$ cat src/rtl/scan_cfg_loader.sv
`default_nettype none
// ============================================================================
// Module   : scan_cfg_loader
// Purpose  : Upstream configuration master for the CLB scan chain. Takes
//            configuration words from a host over a valid/ready stream,
//            shifts them LSB-first onto scan_in using a registered scan_clk
//            derived from clk, and packs the bits returning on scan_out into
//            readback words (so a second load reads back the first).
// Ports    : clk, rst                 - system clock, sync active-high reset
//            start                    - begin a load (IDLE/DONE only)
//            cfg_data/valid/ready     - host configuration word stream
//            scan_clk/scan_en/scan_in - drive to the chain head
//            scan_out                 - chain tail
//            rb_data/rb_valid         - readback words, one pulse per word
//            busy, done               - status
// Revision : 1.0 - initial release
// ============================================================================
module scan_cfg_loader #(
    parameter int CHAIN_LEN = 29,
    parameter int WORD_W    = 8,
    parameter int CNT_W     = 16
) (
    input  logic              clk,
    input  logic              rst,
    input  logic              start,
    input  logic [WORD_W-1:0] cfg_data,
    input  logic              cfg_valid,
    output logic              cfg_ready,
    output logic              scan_clk,
    output logic              scan_en,
    output logic              scan_in,
    input  logic              scan_out,
    output logic [WORD_W-1:0] rb_data,
    output logic              rb_valid,
    output logic              busy,
    output logic              done
);

    localparam int c_NWORDS_I = (CHAIN_LEN + WORD_W - 1) / WORD_W;
    localparam int c_BIW_W    = (WORD_W > 1) ? $clog2(WORD_W) : 1;

    localparam logic [CNT_W-1:0]   c_NWORDS       = CNT_W'(c_NWORDS_I);
    localparam logic [CNT_W-1:0]   c_LAST_BIT     = CNT_W'(CHAIN_LEN - 1);
    localparam logic [c_BIW_W-1:0] c_LAST_IN_WORD = c_BIW_W'(WORD_W - 1);

    localparam logic [2:0] c_ST_IDLE    = 3'd0;
    localparam logic [2:0] c_ST_LOAD    = 3'd1;
    localparam logic [2:0] c_ST_SHIFT_A = 3'd2;
    localparam logic [2:0] c_ST_SHIFT_B = 3'd3;
    localparam logic [2:0] c_ST_FINISH  = 3'd4;
    localparam logic [2:0] c_ST_DONE    = 3'd5;

    logic [2:0]         r_state;
    logic [WORD_W-1:0]  r_hold;
    logic               r_hold_full;
    logic [WORD_W-1:0]  r_shift;      // bits of the current word still to go
    logic [CNT_W-1:0]   r_bit_cnt;    // bits completed in this load
    logic [CNT_W-1:0]   r_word_cnt;   // words accepted in this load
    logic [c_BIW_W-1:0] r_biw;        // index of current bit within its word
    logic [WORD_W-1:0]  r_rb_word;    // readback word under assembly

    logic               r_scan_clk;
    logic               r_scan_en;
    logic               r_scan_in;
    logic [WORD_W-1:0]  r_rb_data;
    logic               r_rb_valid;
    logic               r_busy;
    logic               r_done;

    logic               w_cfg_ready;
    logic               w_accept;
    logic [WORD_W-1:0]  w_load_word;
    logic [WORD_W-1:0]  w_sample;

    assign w_cfg_ready = r_busy & ~r_hold_full & (r_word_cnt < c_NWORDS);
    assign w_accept    = cfg_valid & w_cfg_ready;
    // In LOAD a waiting held word has priority; otherwise the word arriving
    // this cycle goes straight into the shift register.
    assign w_load_word = r_hold_full ? r_hold : cfg_data;
    assign w_sample    = {{(WORD_W-1){1'b0}}, scan_out} << r_biw;

    always_ff @(posedge clk) begin
        if (rst) begin
            r_state     <= c_ST_IDLE;
            r_hold      <= '0;
            r_hold_full <= 1'b0;
            r_shift     <= '0;
            r_bit_cnt   <= '0;
            r_word_cnt  <= '0;
            r_biw       <= '0;
            r_rb_word   <= '0;
            r_scan_clk  <= 1'b0;
            r_scan_en   <= 1'b0;
            r_scan_in   <= 1'b0;
            r_rb_data   <= '0;
            r_rb_valid  <= 1'b0;
            r_busy      <= 1'b0;
            r_done      <= 1'b0;
        end else begin
            r_rb_valid <= 1'b0;
            if (w_accept) begin
                r_word_cnt <= r_word_cnt + CNT_W'(1);
            end

            case (r_state)
                c_ST_IDLE, c_ST_DONE: begin
                    if (start) begin
                        r_state     <= c_ST_LOAD;
                        r_busy      <= 1'b1;
                        r_done      <= 1'b0;
                        r_bit_cnt   <= '0;
                        r_word_cnt  <= '0;
                        r_biw       <= '0;
                        r_hold_full <= 1'b0;
                        r_rb_word   <= '0;
                    end
                end

                // Entered at the start of a load (scan_en still 0) or on a
                // host stall (scan_en held 1, scan_clk 0: no extra edges).
                c_ST_LOAD: begin
                    if (r_hold_full || w_accept) begin
                        r_shift     <= w_load_word >> 1;
                        r_scan_in   <= w_load_word[0];
                        r_scan_en   <= 1'b1;
                        r_scan_clk  <= 1'b0;
                        r_biw       <= '0;
                        r_hold_full <= 1'b0;
                        r_state     <= c_ST_SHIFT_A;
                    end
                end

                // Phase A: data set up. The edge leaving it samples the
                // chain tail before the chain shifts.
                c_ST_SHIFT_A: begin
                    if (w_accept) begin
                        r_hold      <= cfg_data;
                        r_hold_full <= 1'b1;
                    end
                    r_scan_clk       <= 1'b1;
                    r_state          <= c_ST_SHIFT_B;
                    r_rb_word[r_biw] <= scan_out;
                    if (r_biw == c_LAST_IN_WORD || r_bit_cnt == c_LAST_BIT) begin
                        r_rb_data  <= r_rb_word | w_sample;
                        r_rb_valid <= 1'b1;
                        r_rb_word  <= '0;
                    end
                end

                // Phase B: scan_clk high; the chain captures on its rise.
                c_ST_SHIFT_B: begin
                    if (w_accept) begin
                        r_hold      <= cfg_data;
                        r_hold_full <= 1'b1;
                    end
                    r_scan_clk <= 1'b0;
                    r_bit_cnt  <= r_bit_cnt + CNT_W'(1);
                    if (r_bit_cnt == c_LAST_BIT) begin
                        // Any unused upper bits of the final word are dropped.
                        r_scan_en <= 1'b0;
                        r_scan_in <= 1'b0;
                        r_state   <= c_ST_FINISH;
                    end else if (r_biw != c_LAST_IN_WORD) begin
                        r_scan_in <= r_shift[0];
                        r_shift   <= r_shift >> 1;
                        r_biw     <= r_biw + c_BIW_W'(1);
                        r_state   <= c_ST_SHIFT_A;
                    end else if (r_hold_full) begin
                        r_scan_in   <= r_hold[0];
                        r_shift     <= r_hold >> 1;
                        r_hold_full <= 1'b0;
                        r_biw       <= '0;
                        r_state     <= c_ST_SHIFT_A;
                    end else begin
                        r_state <= c_ST_LOAD;
                    end
                end

                c_ST_FINISH: begin
                    r_busy  <= 1'b0;
                    r_done  <= 1'b1;
                    r_state <= c_ST_DONE;
                end

                default: begin
                    r_state <= c_ST_IDLE;
                end
            endcase
        end
    end

    assign cfg_ready = w_cfg_ready;
    assign scan_clk  = r_scan_clk;
    assign scan_en   = r_scan_en;
    assign scan_in   = r_scan_in;
    assign rb_data   = r_rb_data;
    assign rb_valid  = r_rb_valid;
    assign busy      = r_busy;
    assign done      = r_done;

endmodule
`default_nettype wire

$ cat config.mk
export PLATFORM = asap7
export DESIGN_NAME = scan_cfg_loader
export DESIGN_NICKNAME = d
export VERILOG_FILES = /design/src/rtl/scan_cfg_loader.sv
export SDC_FILE = /design/constraint.sdc
export NUM_CORES = 1
export LEC_CHECK = 0
export BUFFER_PORTS_ARGS = -buffer_cell BUFx2_ASAP7_75t_R
export CELL_PAD_IN_SITES_DETAIL_PLACEMENT = 0
export CELL_PAD_IN_SITES_GLOBAL_PLACEMENT = 1
export CORE_ASPECT_RATIO = 0.5
export CORE_UTILIZATION = 48
export CORNER = TC
export DETAILED_ROUTE_END_ITERATION = 10
export GPL_TIMING_DRIVEN = 0
export PLACE_DENSITY_LB_ADDON = 0.2
export SLEW_MARGIN = 20
export SYNTH_ARGS = -nofsm -noshare
export SYNTH_HDL_FRONTEND = slang
export SYNTH_SLANG_ARGS = --single-unit
$ cat constraint.sdc
# times in ps, capacitances in fF
create_clock -name clk -period 386 [get_ports clk]
set_input_delay 19.3 -clock clk [delete_from_list [all_inputs] [get_ports clk]]
set_output_delay 19.3 -clock clk [all_outputs]
set_load 0.5 [all_outputs]
=== Word level (Yosys, flattened, before mapping) ===
Cells that the tools add are included.

* Register bits after elaboration: 77
* Input bits: 13
* Output and inout port bits: 15
* Word-level logic and storage cells: 117

* Add/sub/neg operators: 3
* Order comparisons: 3
* Equal/unequal tests: 14
* Shift-type cells: 1
* Muxes and demuxes: 49
* Bitwise logic cells: 6
* Reductions and logical operators: 26

{| class="wikitable"
|+ Operators with widths
! kind !! count
|-
| two-way mux 16 bit || 4
|-
| two-way mux 8 bit || 7
|-
| adder 16 x 1 -> 16 bit (second input constant) || 2
|-
| case mux 16 bit (2 select lines) || 1
|-
| case mux 8 bit (2 select lines) || 2
|-
| two-way mux 3 bit || 8
|-
| equality test 16 x 5 -> 1 bit (second input constant) || 1
|-
| < comparator 16 x 3 -> 1 bit (second input constant) || 1
|-
| two-way mux 1 bit || 15
|-
| case mux 3 bit (5 select lines) || 1
|-
| AND reduction 2 bit || 7
|-
| equality test 3 bit (second input constant) || 3
|-
| case mux 3 bit (3 select lines) || 1
|-
| AND reduction 3 bit || 3
|-
| bitwise mux 8 bit || 1
|-
| inequality test 2 bit (second input constant) || 4
|-
| bitwise OR 8 bit || 1
|-
| case mux 1 bit (2 select lines) || 4
|-
| nonzero test 2 bit || 4
|-
| left shift 1 x 3 -> 8 bit || 1
|-
| equality test 3 x 2 -> 1 bit (second input constant) || 2
|-
| inequality test 3 bit (second input constant) || 2
|-
| nonzero test 3 bit || 2
|-
| OR reduction 2 bit || 3
|-
| 17 further kinds || 22
|}

=== Longest topological paths before layout ===
Gate-level depths: netlist (run 1).

* Depth after elaboration: 9
* Mapped depth: 8
* Mapped depth without buffers: 6

=== Worst setup path after synthesis (run 1) ===
Ideal clock, no wire load.

* Path kind: register to register
* From: register r_word_cnt[13]
* To: register r_hold[3]
* Library setup time: 20.1 ps
* Arrival: 266.5 ps
* Required time: 365.9 ps
* Path slack: 99.4 ps
* Cell stages (with the launch flop): 8
* Buffers on the path: 1
* Period minus slack after synthesis: 286.6 ps
* Cells stage by stage: DFFHQNx1 > AND4x1 > AND5x1 > AND3x4 > NAND3x2 > BUFx2 > NAND2x1 > OA211x2

* Longest elaborated chain between the ends: 4

{| class="wikitable"
|+ Ends and longest elaborated chain
! what !! RTL line !! source
|-
| from (decl) || 58 || <nowiki>logic [CNT_W-1:0] r_word_cnt;</nowiki>
|-
| from (signal assigned) || 102 || <nowiki>r_word_cnt <= r_word_cnt + CNT_W'(1);</nowiki>
|-
| < comparator 16 x 3 -> 1 bit || 75 || <nowiki>assign w_cfg_ready = r_busy & ~r_hold_full & (r_word_cnt < c_NWORDS);</nowiki>
|-
| bitwise AND 1 bit || 75 ||
|-
| bitwise AND 1 bit || 76 || <nowiki>assign w_accept = cfg_valid & w_cfg_ready;</nowiki>
|-
| AND reduction 2 bit (no line) || -- ||
|-
| to (signal assigned) || 137 || <nowiki>r_hold <= cfg_data;</nowiki>
|-
| to (signal assigned) || 153 || <nowiki>r_hold <= cfg_data;</nowiki>
|-
| to (decl) || 54 || <nowiki>logic [WORD_W-1:0] r_hold;</nowiki>
|}

No other way between the ends.
A chain may end at the register's enable or synchronous reset.

=== Worst setup path in the final report (run 1) ===
Ends and elaborated chain as after synthesis.

==> run summary, run 1 <==
Capturing point of the worst reg2reg path: r_hold[3]
Io pins: 28
Setup Buffers After CTS: 0
Fraction of layout cells with a size suffix above 1: 32.2%
Pwr Total: 0.523 mW
Distinct cells, synth: 36
Clk Latency, worst-skew pair: 65 ps
Post-Place Cell Area: 58.9 um2
R2R cell count: 7
Max Cap Viol: 0
Synthesized area: 55.3 um2
Initial DRC Count: 157
Buf/Inv on CP: 1
Die Y: 9.59 um
Final core utilization: 56.1%
Post-synthesis sequential area ratio: 39.5%
Max Freq: 3210 MHz
Sequential share of power: 46.7%
Vias per cell: 7.58
Min-Delay Path Depth: 3
Cells after synthesis: 424
Worst-path clk slew: 26 ps
P_leak: 56.9 nW
Min-delay src: cfg_data[6]
PD cells: 8450 nW/um2
Clk pwr share: 31.9%
Routed len/inst: 2.07 um
DIE AREA: 165 um2
Total gr overflow: 0
Critical Path Slowest Stage Cell: DFFHQNx1
RSZ-0062 raised after global routing: false
Worst slew margin: 77.3%
Most common cell after layout, fill and taps aside: DFFHQNx1
Minimum clock period: 312 ps
Sw Share: 29.4%
R2R Setup Slk: 74 ps
Hold endpoint: r_hold[6]
Drt drc: 0
Crit Path Category: reg -> reg
Hold bufs inserted after CTS: 11
Final setup margin: 74.5 ps
Sequential Area: 21.9 um2
H-tree levels: 3
Avg Synthesized Cell Area: 0.131 um2
Status: completed
CTS sink cnt: 75
Global placement routability congestion: 0.572
Drt pass-1 iters: 4
VDD IR max: 2.09 mV
Gate power share: 21.4%
Pre-CTS setup slack: 78.1 ps
Total wire length: 1.11 mm
CP endpoint kind: flip-flop
Final HPWL DP: 793 um
Crit-path cells: AND4x1 > AND5x1 > AND3x4 > NAND3x2 > BUFx2 > NAND2x1 > OA211x2
CP max FO: 10
Most frequent cells in the layout: 75 x DFFHQNx1, 61 x BUFx2, 48 x INVx1, 29 x NOR2x1
PostCTS Resize Cnt: 0
Root Buffer: BUFx4
Post-synth net total: 437
Largest net degree at the start of global routing: 14
Crit-path max cell delay: 61 ps
Vias in the first global route: 3765
Layout Nets: 490
Least-Margin Pin Slew: 72.8 ps
Worst min path class: in -> reg
Fillers: 566
Int Power: 0.369 mW
Worst hold slack: 2.67 ps
Required time worst endpoint: 438 ps
Clk_skew: 4.42 ps
Signal arrival time at the worst endpoint: 364 ps
Crit share post-route: 80.7%
Warnings from Yosys: 1
TritonCTS buffer count: 9
FF+latch count, synth: 75
Layout area overhead: 11.8%
Core area: 110 um2
CP startpoint kind: flip-flop
IO buf count: 27
Pins Over Slew Limit: 0
Final Setup Violations: 0
Initial Util: 50.2%
First-pass GRT wire length: 1.80 mm
FP Rows: 27
Via count: 4061
Antenna cells: 0
Setup TNS: 0 ps
Placed cell count: 505
Final instance area: 61.9 um2
Family with the most delay on the worst path: simple AND/OR/NAND/NOR gates
Maximum clock path buffer count: 2
CTS tree: done
Die Wd: 17.2 um
Switching pwr: 0.154 mW
Fin cells: 536
Reg-to-Reg Start: r_word_cnt[13]
Final Hold Viols: 0
Multi-input logic area: 29.1 um2
Final ANT Viol Nets: 0
Gr usage total: 8.51%
cell families (layout without fill, tap and decap cells):
logic type / count (synthesis) / after routing / synth area share [%]
and+or+nand+nor: 143 / 143 / 24.5
AOI/OAI and AO/OA: 127 / 127 / 27.1
buffers and inverters: 76 / 134 / 7.98
DFF: 75 / 75 / 39.5
xor gates and xnor gates: 3 / 3 / 0.869
power by group through the flow:
stage          clock [mW]  sequential, mW  combinational [mW]
2_1_floorplan           0           0.254              0.0913
4_1_cts             0.168           0.244               0.111
6_report            0.167           0.244               0.112
3_3_place_gp            0           0.254               0.108
5_1_grt             0.175           0.244               0.117
3_5_place_dp            0           0.254               0.109
flip-flops by register name, indices dropped and copies added (netlist names), 3 cells and up:
signal / cells
r_rb_word: 7
r_word_cnt: 16
rb_data: 8
r_hold: 8
r_biw: 3
r_state: 3
r_shift: 7
r_bit_cnt: 16
synthesized netlist by cell type:
cell type | number | area, um2
AOI22x1 | 1 | 0.146
OA211x2 | 27 | 3.15
OA21x2 | 12 | 1.22
AND3x1 | 15 | 1.31
BUFx3 | 5 | 0.437
BUFx2 | 19 | 1.39
AO221x1 | 2 | 0.292
BUFx6f | 2 | 0.292
INVx1 | 48 | 2.10
AO32x1 | 9 | 1.05
OR2x2 | 8 | 0.700
OR5x1 | 2 | 0.233
OA22x2 | 1 | 0.146
AOI21x1 | 18 | 2.10
AO21x1 | 27 | 2.36
OR2x4 | 1 | 0.117
NAND3x2 | 1 | 0.292
NOR2x1 | 29 | 2.54
XNOR2x2 | 3 | 0.481
BUFx4 | 2 | 0.204
OAI22x1 | 1 | 0.146
OR4x1 | 6 | 0.612
NOR3x1 | 2 | 0.321
AO22x1 | 2 | 0.262
OAI21x1 | 11 | 1.28
AND4x1 | 11 | 1.12
NAND3x1 | 1 | 0.160
NOR2x2 | 1 | 0.146
OR3x1 | 21 | 1.84
AO31x2 | 1 | 0.233
AND2x2 | 13 | 1.14
NAND2x1 | 27 | 2.36
AOI211x1 | 15 | 2.62
AND5x1 | 4 | 0.467
DFFHQNx1 | 75 | 21.9
AND3x4 | 1 | 0.204
area by class of cell:
type / instances / share of cell area [%]
Timing Repair Buffer: 42 / 4.95
Multi-Input combinational cell: 273 / 47.0
Clock inverter: 4 / 0.566
Clock buffer: 12 / 2.47
Tap cell: 54 / 2.55
Inverter: 48 / 3.39
Sequential cell: 75 / 35.4
Buffer: 28 / 3.75
layer usage:
layer,vias up,track usage [%],wire length (um)
M5,0,1.97,19
M1,1595,-,-
M2,2198,20.7,482
M3,245,15.7,500
M7,-,0,0
M6,0,0,0
M4,23,2.98,105
tightest hold or removal path, stage by stage:
cell and delay [ps]:
BUFx2 15, BUFx2 18, OA211x2 30
worst max-delay path by stage:
stage / from / to / slack, ps / cells past startpoint
2_1_floorplan: r_word_cnt[13] / r_hold[3] / 99 / 7
3_3_place_gp: r_word_cnt[5] / r_hold[3] / 81 / 7
3_5_place_dp: r_word_cnt[13] / r_hold[3] / 78 / 7
4_1_cts: r_word_cnt[13] / r_hold[3] / 76 / 7
5_1_grt: r_state[0] / r_shift[0] / 67 / 8
6_report: r_word_cnt[13] / r_hold[3] / 74 / 7
Power figures use the tool's default switching activity.
==> run 2, diff against run 1 <==
--- a/config.mk
+++ b/config.mk
@@ -9,7 +9,7 @@
 export CELL_PAD_IN_SITES_DETAIL_PLACEMENT = 0
 export CELL_PAD_IN_SITES_GLOBAL_PLACEMENT = 1
 export CORE_ASPECT_RATIO = 0.5
-export CORE_UTILIZATION = 48
+export CORE_UTILIZATION = 44
 export CORNER = TC
 export DETAILED_ROUTE_END_ITERATION = 10
 export GPL_TIMING_DRIVEN = 0
==> constraint.sdc (replaced) <==
# times in ps, capacitances in fF
create_clock -name clk -period 252 [get_ports clk]
set_input_delay 12.6 -clock clk [delete_from_list [all_inputs] [get_ports clk]]
set_output_delay 12.6 -clock clk [all_outputs]
set_load 0.5 [all_outputs]
==> run summary, run 2 (same netlist as run 1, synthesis figures left out) <==
Largest net degree at the start of global routing: 14 (unchanged)
Clk Latency, worst-skew pair: 65 ps (about the same)
First-pass GRT wire length: 1.90 mm (+5.6%)
M2 Wirelength: 551 um (+14%)
Most common cell after layout, fill and taps aside: DFFHQNx1
Fillers: 667 (+18%)
Crit share post-route: 113% (+32 points)
DIE AREA: 177 um2 (+7.6%)
CP endpoint kind: flip-flop
Max Cap Viol: 0 (unchanged)
FP Rows: 29 (+7.4%)
Sequential Area: 21.9 um2 (unchanged)
RSZ-0062 raised after global routing: true
Worst min path class: in -> reg
Final instance area: 72.5 um2 (+17%)
WL M3: 525 um (+5.0%)
H-tree levels: 3 (unchanged)
Antenna cells: 0 (unchanged)
CTS sink cnt: 75 (unchanged)
Initial DRC Count: 45 (-71%)
Drt pass-1 iters: 4 (unchanged)
Crit Path Category: reg -> reg
Routed len/inst: 1.99 um (-3.6%)
Status: complete, but fails checks
Fraction of layout cells with a size suffix above 1: 43.2% (+11 points)
Worst-path clk slew: 25 ps (about the same)
Layout area overhead: 31.0%
Worst slew margin: 77.0% (-0.21 points)
Pins Over Slew Limit: 0 (unchanged)
Final setup margin: -32.5 ps (-107 ps)
Io pins: 28 (unchanged)
CTS tree: done
Gr usage total: 8.29% (-0.22 points)
TritonCTS buffer count: 9 (unchanged)
Pre-CTS setup slack: -46.1 ps (-124 ps)
Layout Nets: 554 (+13%)
Post-Place Cell Area: 60.1 um2 (+2.1%)
Via count: 4268 (+5.1%)
Top flop regs: r_bit_cnt x16, r_word_cnt x16
Most frequent cells in the layout: 75 x DFFHQNx1, 52 x BUFx3, 52 x BUFx2, 44 x INVx1
Multi-input logic area: 30.9 um2 (+6.4%)
PD cells: 13300 nW/um2 (+57%)
Die Wd: 17.9 um (+3.9%)
Final Setup Violations: 59 (+59)
Core area: 124 um2 (+12%)
Vias in the first global route: 3925 (+4.2%)
Least-Margin Pin Slew: 73.5 ps (+0.680 ps)
Total gr overflow: 0 (unchanged)
Final Hold Viols: 0 (unchanged)
M4 WL: 104 um (-0.95%)
Final HPWL DP: 763 um (-3.7%)
Total wire length: 1.20 mm (+8.6%)
Worst hold slack: 2.98 ps (+0.312 ps)
Vias per cell: 7.07 (-6.7%)
P_leak: 79.7 nW (+40%)
Maximum clock path buffer count: 2 (unchanged)
Drt drc: 0 (unchanged)
Global placement routability congestion: 0.545 (-4.8%)
Final ANT Viol Nets: 0 (unchanged)
Initial Util: 44.7% (-5.5 points)
Root Buffer: BUFx4
Required time worst endpoint: 311 ps (-127 ps)
CP max FO: 4 (-6)
IO buf count: 27 (unchanged)
Signal arrival time at the worst endpoint: 343 ps (-20 ps)
Minimum clock period: 285 ps (-27.0 ps)
Clk_skew: 4.14 ps (-0.278 ps)
Failing checks: negative setup slack
Max Freq: 3510 MHz (+9.5%)
CP startpoint kind: flip-flop
VDD IR max: 4.83 mV (+130%)
Die Y: 9.93 um (+3.5%)
[run 2: cell count changes in the layout (fill, tap and decap cells not counted), moves of 4 or more]
cell | previous run | this run
BUFx3 | 5 | 52
BUFx6f | 2 | 24
BUFx2 | 61 | 52
AND2x2 | 13 | 8
AND2x4 | 0 | 5
BUFx12f | 0 | 4
INVx1 | 48 | 44
[run 2: area by class of cell]
cell class                 instances  share of cell area, %
clock inverter                     2                  0.201
timing repair buffer             108                   13.5
inverter                          48                   3.08
tap                               58                   2.33
sequential                        75                   30.2
multi-input combinational        274                   42.7
clock buffer                      14                   3.64
buffer                            25                   4.44
[run 2: worst paths after layout]
| path | start | to | slack (ps) | depth (start not counted) |
|---|---|---|---|---|
| max | r_bit_cnt[5] | r_bit_cnt[15] | -33 | 6 |
| min | rst | r_word_cnt[3] | 3 | 4 |
| max reg2reg | r_bit_cnt[5] | r_bit_cnt[15] | -33 | 6 |
| min reg2reg | r_word_cnt[6] | r_word_cnt[6] | 55 | 1 |
[run 2: per-layer routing]
layer	vias to the layer above	track usage [%]	share of wire, %
M7	-	0	0
M6	0	0	0
M5	0	1.81	1.7
M4	34	2.48	8.7
M3	207	15.1	44
M2	2304	21.0	46
M1	1723	-	-
[run 2: critical path: stages (launching register included)]
cell and delay (ps):
DFFHQNx1 68, OR3x1 41, OR5x1 58, OR5x1 50, AO21x1 31, AOI21x1 19
NOR2x2 11
[run 2: timing repair]
item	in CTS	in global routing
endpoints found under the hold margin	13	6
cloned	2	2
setup buffers	47	14
setup endpoints to repair	67	70
pin swaps	45	33
hold buffers	18	1
resized for setup	38	25
[run 2: power by group]
part	internal (mW)	total [mW]	switching [mW]	leakage (nW)
Combinational	0.122	0.236	0.114	59.3
Sequential	0.369	0.375	0.00601	16.4
Clock	0.218	0.351	0.133	3.99
Total	0.709	0.962	0.253	79.7
[run 2: metrics by stage]
step	power (mW)	util, %	instances	TNS [ps]
2_1_floorplan	0.535	-	424	-326
3_3_place_gp	0.563	48.5	509	-1386
3_5_place_dp	0.563	48.5	509	-1339
4_1_cts	0.947	56.8	591	-703
5_1_grt	0.986	58.5	604	-1249
6_report	0.962	58.5	604	-833
==> run 3, diff against run 2 <==
--- a/config.mk
+++ b/config.mk
@@ -9,7 +9,7 @@
 export CELL_PAD_IN_SITES_DETAIL_PLACEMENT = 0
 export CELL_PAD_IN_SITES_GLOBAL_PLACEMENT = 1
 export CORE_ASPECT_RATIO = 0.5
-export CORE_UTILIZATION = 44
+export CORE_UTILIZATION = 40
 export CORNER = TC
 export DETAILED_ROUTE_END_ITERATION = 10
 export GPL_TIMING_DRIVEN = 0
==> constraint.sdc (replaced) <==
# times in ps, capacitances in fF
create_clock -name clk -period 252 [get_ports clk]
set_input_delay 12.6 -clock clk [delete_from_list [all_inputs] [get_ports clk]]
set_output_delay 12.6 -clock clk [all_outputs]
set_load 1 [all_outputs]
==> run summary, run 3 (same netlist as run 1, synthesis figures left out) <==
Status: complete, but fails checks
Failing checks: negative setup slack
Maximum clock path buffer count: 2 (unchanged)
Final Setup Violations: 64 (+8.5%)
VDD IR max: 4.92 mV (+1.9%)
CP startpoint kind: flip-flop
Clk Latency, worst-skew pair: 64 ps (about the same)
Core area: 134 um2 (+8.4%)
Via count: 4270 (+0.047%)
Die Wd: 18.6 um (+4.3%)
Max Freq: 3510 MHz (about the same)
Gate power share: 26.8% (+2.3 points)
Min-delay src: rst
Most common cell after layout, fill and taps aside: DFFHQNx1
Buf/Inv on CP: 2 (+2)
Worst slew margin: 77.1% (about the same)
Worst-path clk slew: 26 ps (about the same)
Root Buffer: BUFx4
Minimum clock period: 285 ps (+0.208 ps)
Final ANT Viol Nets: 0 (unchanged)
Io pins: 28 (unchanged)
Antenna cells: 0 (unchanged)
Drt pass-1 iters: 2 (-2)
Global placement routability congestion: 0.540 (-0.90%)
Worst min path class: in -> reg
First-pass GRT wire length: 1.97 mm (+3.6%)
Top flop regs: r_bit_cnt x16, r_word_cnt x16
Final Hold Viols: 0 (unchanged)
Reg-to-Reg Start: r_bit_cnt[1]
Total gr overflow: 0 (unchanged)
Layout area overhead: 30.6%
Clk pwr share: 31.4% (-5.1 points)
Drt drc: 0 (unchanged)
Worst hold slack: 4.68 ps (+1.71 ps)
Initial Util: 41.2% (-3.5 points)
Layout Nets: 556 (+0.36%)
Initial DRC Count: 96 (+110%)
Pins Over Slew Limit: 0 (unchanged)
CTS tree: done
Routed len/inst: 2.02 um (+1.5%)
Worst Setup SP: r_bit_cnt[1]
Sequential share of power: 41.7% (+2.8 points)
IO buf count: 27 (unchanged)
Gr usage total: 8.00% (-0.29 points)
H-tree levels: 3 (unchanged)
PD cells: 12400 nW/um2 (-6.4%)
CP endpoint kind: flip-flop
Fraction of layout cells with a size suffix above 1: 43.6% (+0.39 points)
Sw Share: 27.4% (+1.1 points)
Crit-path cells: BUFx3 > AND4x1 > AND3x1 > NAND2x1 > BUFx6f > OA211x2 > AO21x1 > AOI21x1
Final HPWL DP: 777 um (+1.8%)
Setup TNS: -1009 ps (-176 ps)
TritonCTS buffer count: 9 (unchanged)
Vias per cell: 7.02 (-0.61%)
Required time worst endpoint: 301 ps (-10 ps)
Final setup margin: -32.7 ps (-0.208 ps)
DIE AREA: 192 um2 (+8.4%)
CP max FO: 8 (+4)
Max Cap Viol: 0 (unchanged)
Least-Margin Pin Slew: 73.4 ps (-0.0678 ps)
P_leak: 79.3 nW (-0.42%)
Clk_skew: 4.56 ps (+0.414 ps)
Most frequent cells in the layout: 75 x DFFHQNx1, 54 x BUFx2, 49 x BUFx3, 44 x INVx1
Crit Path Category: reg -> reg
Switching pwr: 0.246 mW (-2.9%)
Critical Path Slowest Stage Cell: DFFHQNx1
FP Rows: 30 (+3.4%)
Vias in the first global route: 3897 (-0.71%)
Die Y: 10.3 um (+3.9%)
Crit share post-route: 113% (about the same)
Pre-CTS setup slack: -46.5 ps (-0.365 ps)
CTS sink cnt: 75 (unchanged)
Family with the most delay on the worst path: simple AND/OR/NAND/NOR gates
Largest net degree at the start of global routing: 13 (-1)
Int Power: 0.651 mW (-8.1%)
Crit-path max cell delay: 62 ps (-6 ps)
Total wire length: 1.23 mm (+2.2%)
Pwr Total: 0.897 mW (-6.7%)
RSZ-0062 raised after global routing: true
Signal arrival time at the worst endpoint: 333 ps (-10 ps)
==> run 3: cell count changes in the layout (fill, tap and decap cells not counted), moves of 2 or more <==
cell and delta:
BUFx24 -3, BUFx3 -3, BUFx6f +2, BUFx4f +2, BUFx10 +3, BUFx2 +2
==> run 3: layout make-up <==
class / count / area (um2)
Sequential cell: 75 / 21.9
Buffer: 24 / 3.03
Inverter: 48 / 2.19
Timing Repair Buffer: 112 / 10.5
Multi-Input combinational cell: 273 / 30.8
Fill cell: 732 / 62.0
Clock inverter: 1 / 0.0729
Tap cell: 60 / 1.75
Clock buffer: 15 / 2.06
==> run 3: path summary, 6_finish.rpt <==
path	to	slack, ps	depth (start not counted)
max	r_biw[2]	-33	8
min reg2reg	r_word_cnt[14]	56	1
max reg2reg	r_biw[2]	-33	8
min	r_word_cnt[4]	5	4
==> run 3: worst register-to-register path, delay by kind of cell, from the launching register on <==
family	cells	stage delay, ps
and+or+nand+nor	3	79
DFF	1	62
AOI/OAI and AO/OA	3	79
buffers and inverters	2	51
==> run 3: repair_timing <==
item,4_1_cts,5_1_grt
resized for setup,47,16
setup buffers,46,16
hold endpoints to repair,18,0
hold buffers,19,0
cloned,4,0
endpoints found under the setup margin,67,60
pin swaps,48,30
==> run 3: stage by stage <==
stage	instance area (um2)	cells	utilization [%]
6_report	72.3	608	53.8
2_1_floorplan	56.5	424	-
5_1_grt	72.3	608	53.8
4_1_cts	70.3	594	52.4
3_5_place_dp	60.2	511	44.8
3_3_place_gp	60.2	511	44.8
==> run 3: power groups by stage <==
stage / clock [mW] / sequential (mW) / combinational (mW)
after floorplan: 0 / 0.389 / 0.147
after detailed placement: 0 / 0.389 / 0.175
final: 0.282 / 0.375 / 0.241
after global placement: 0 / 0.389 / 0.175
after global routing: 0.297 / 0.375 / 0.252
after CTS: 0.286 / 0.375 / 0.223
==> run 3: layer usage <==
| metal | global-route usage, % | routed length (um) | vias up |
|---|---|---|---|
| M4 | 2.48 | 90 | 21 |
| M3 | 13.6 | 539 | 164 |
| M1 | - | - | 1725 |
| M2 | 21.5 | 575 | 2360 |
| M7 | 0 | 0 | - |
| M6 | 0 | 0 | 0 |
| M5 | 1.58 | 22 | 0 |
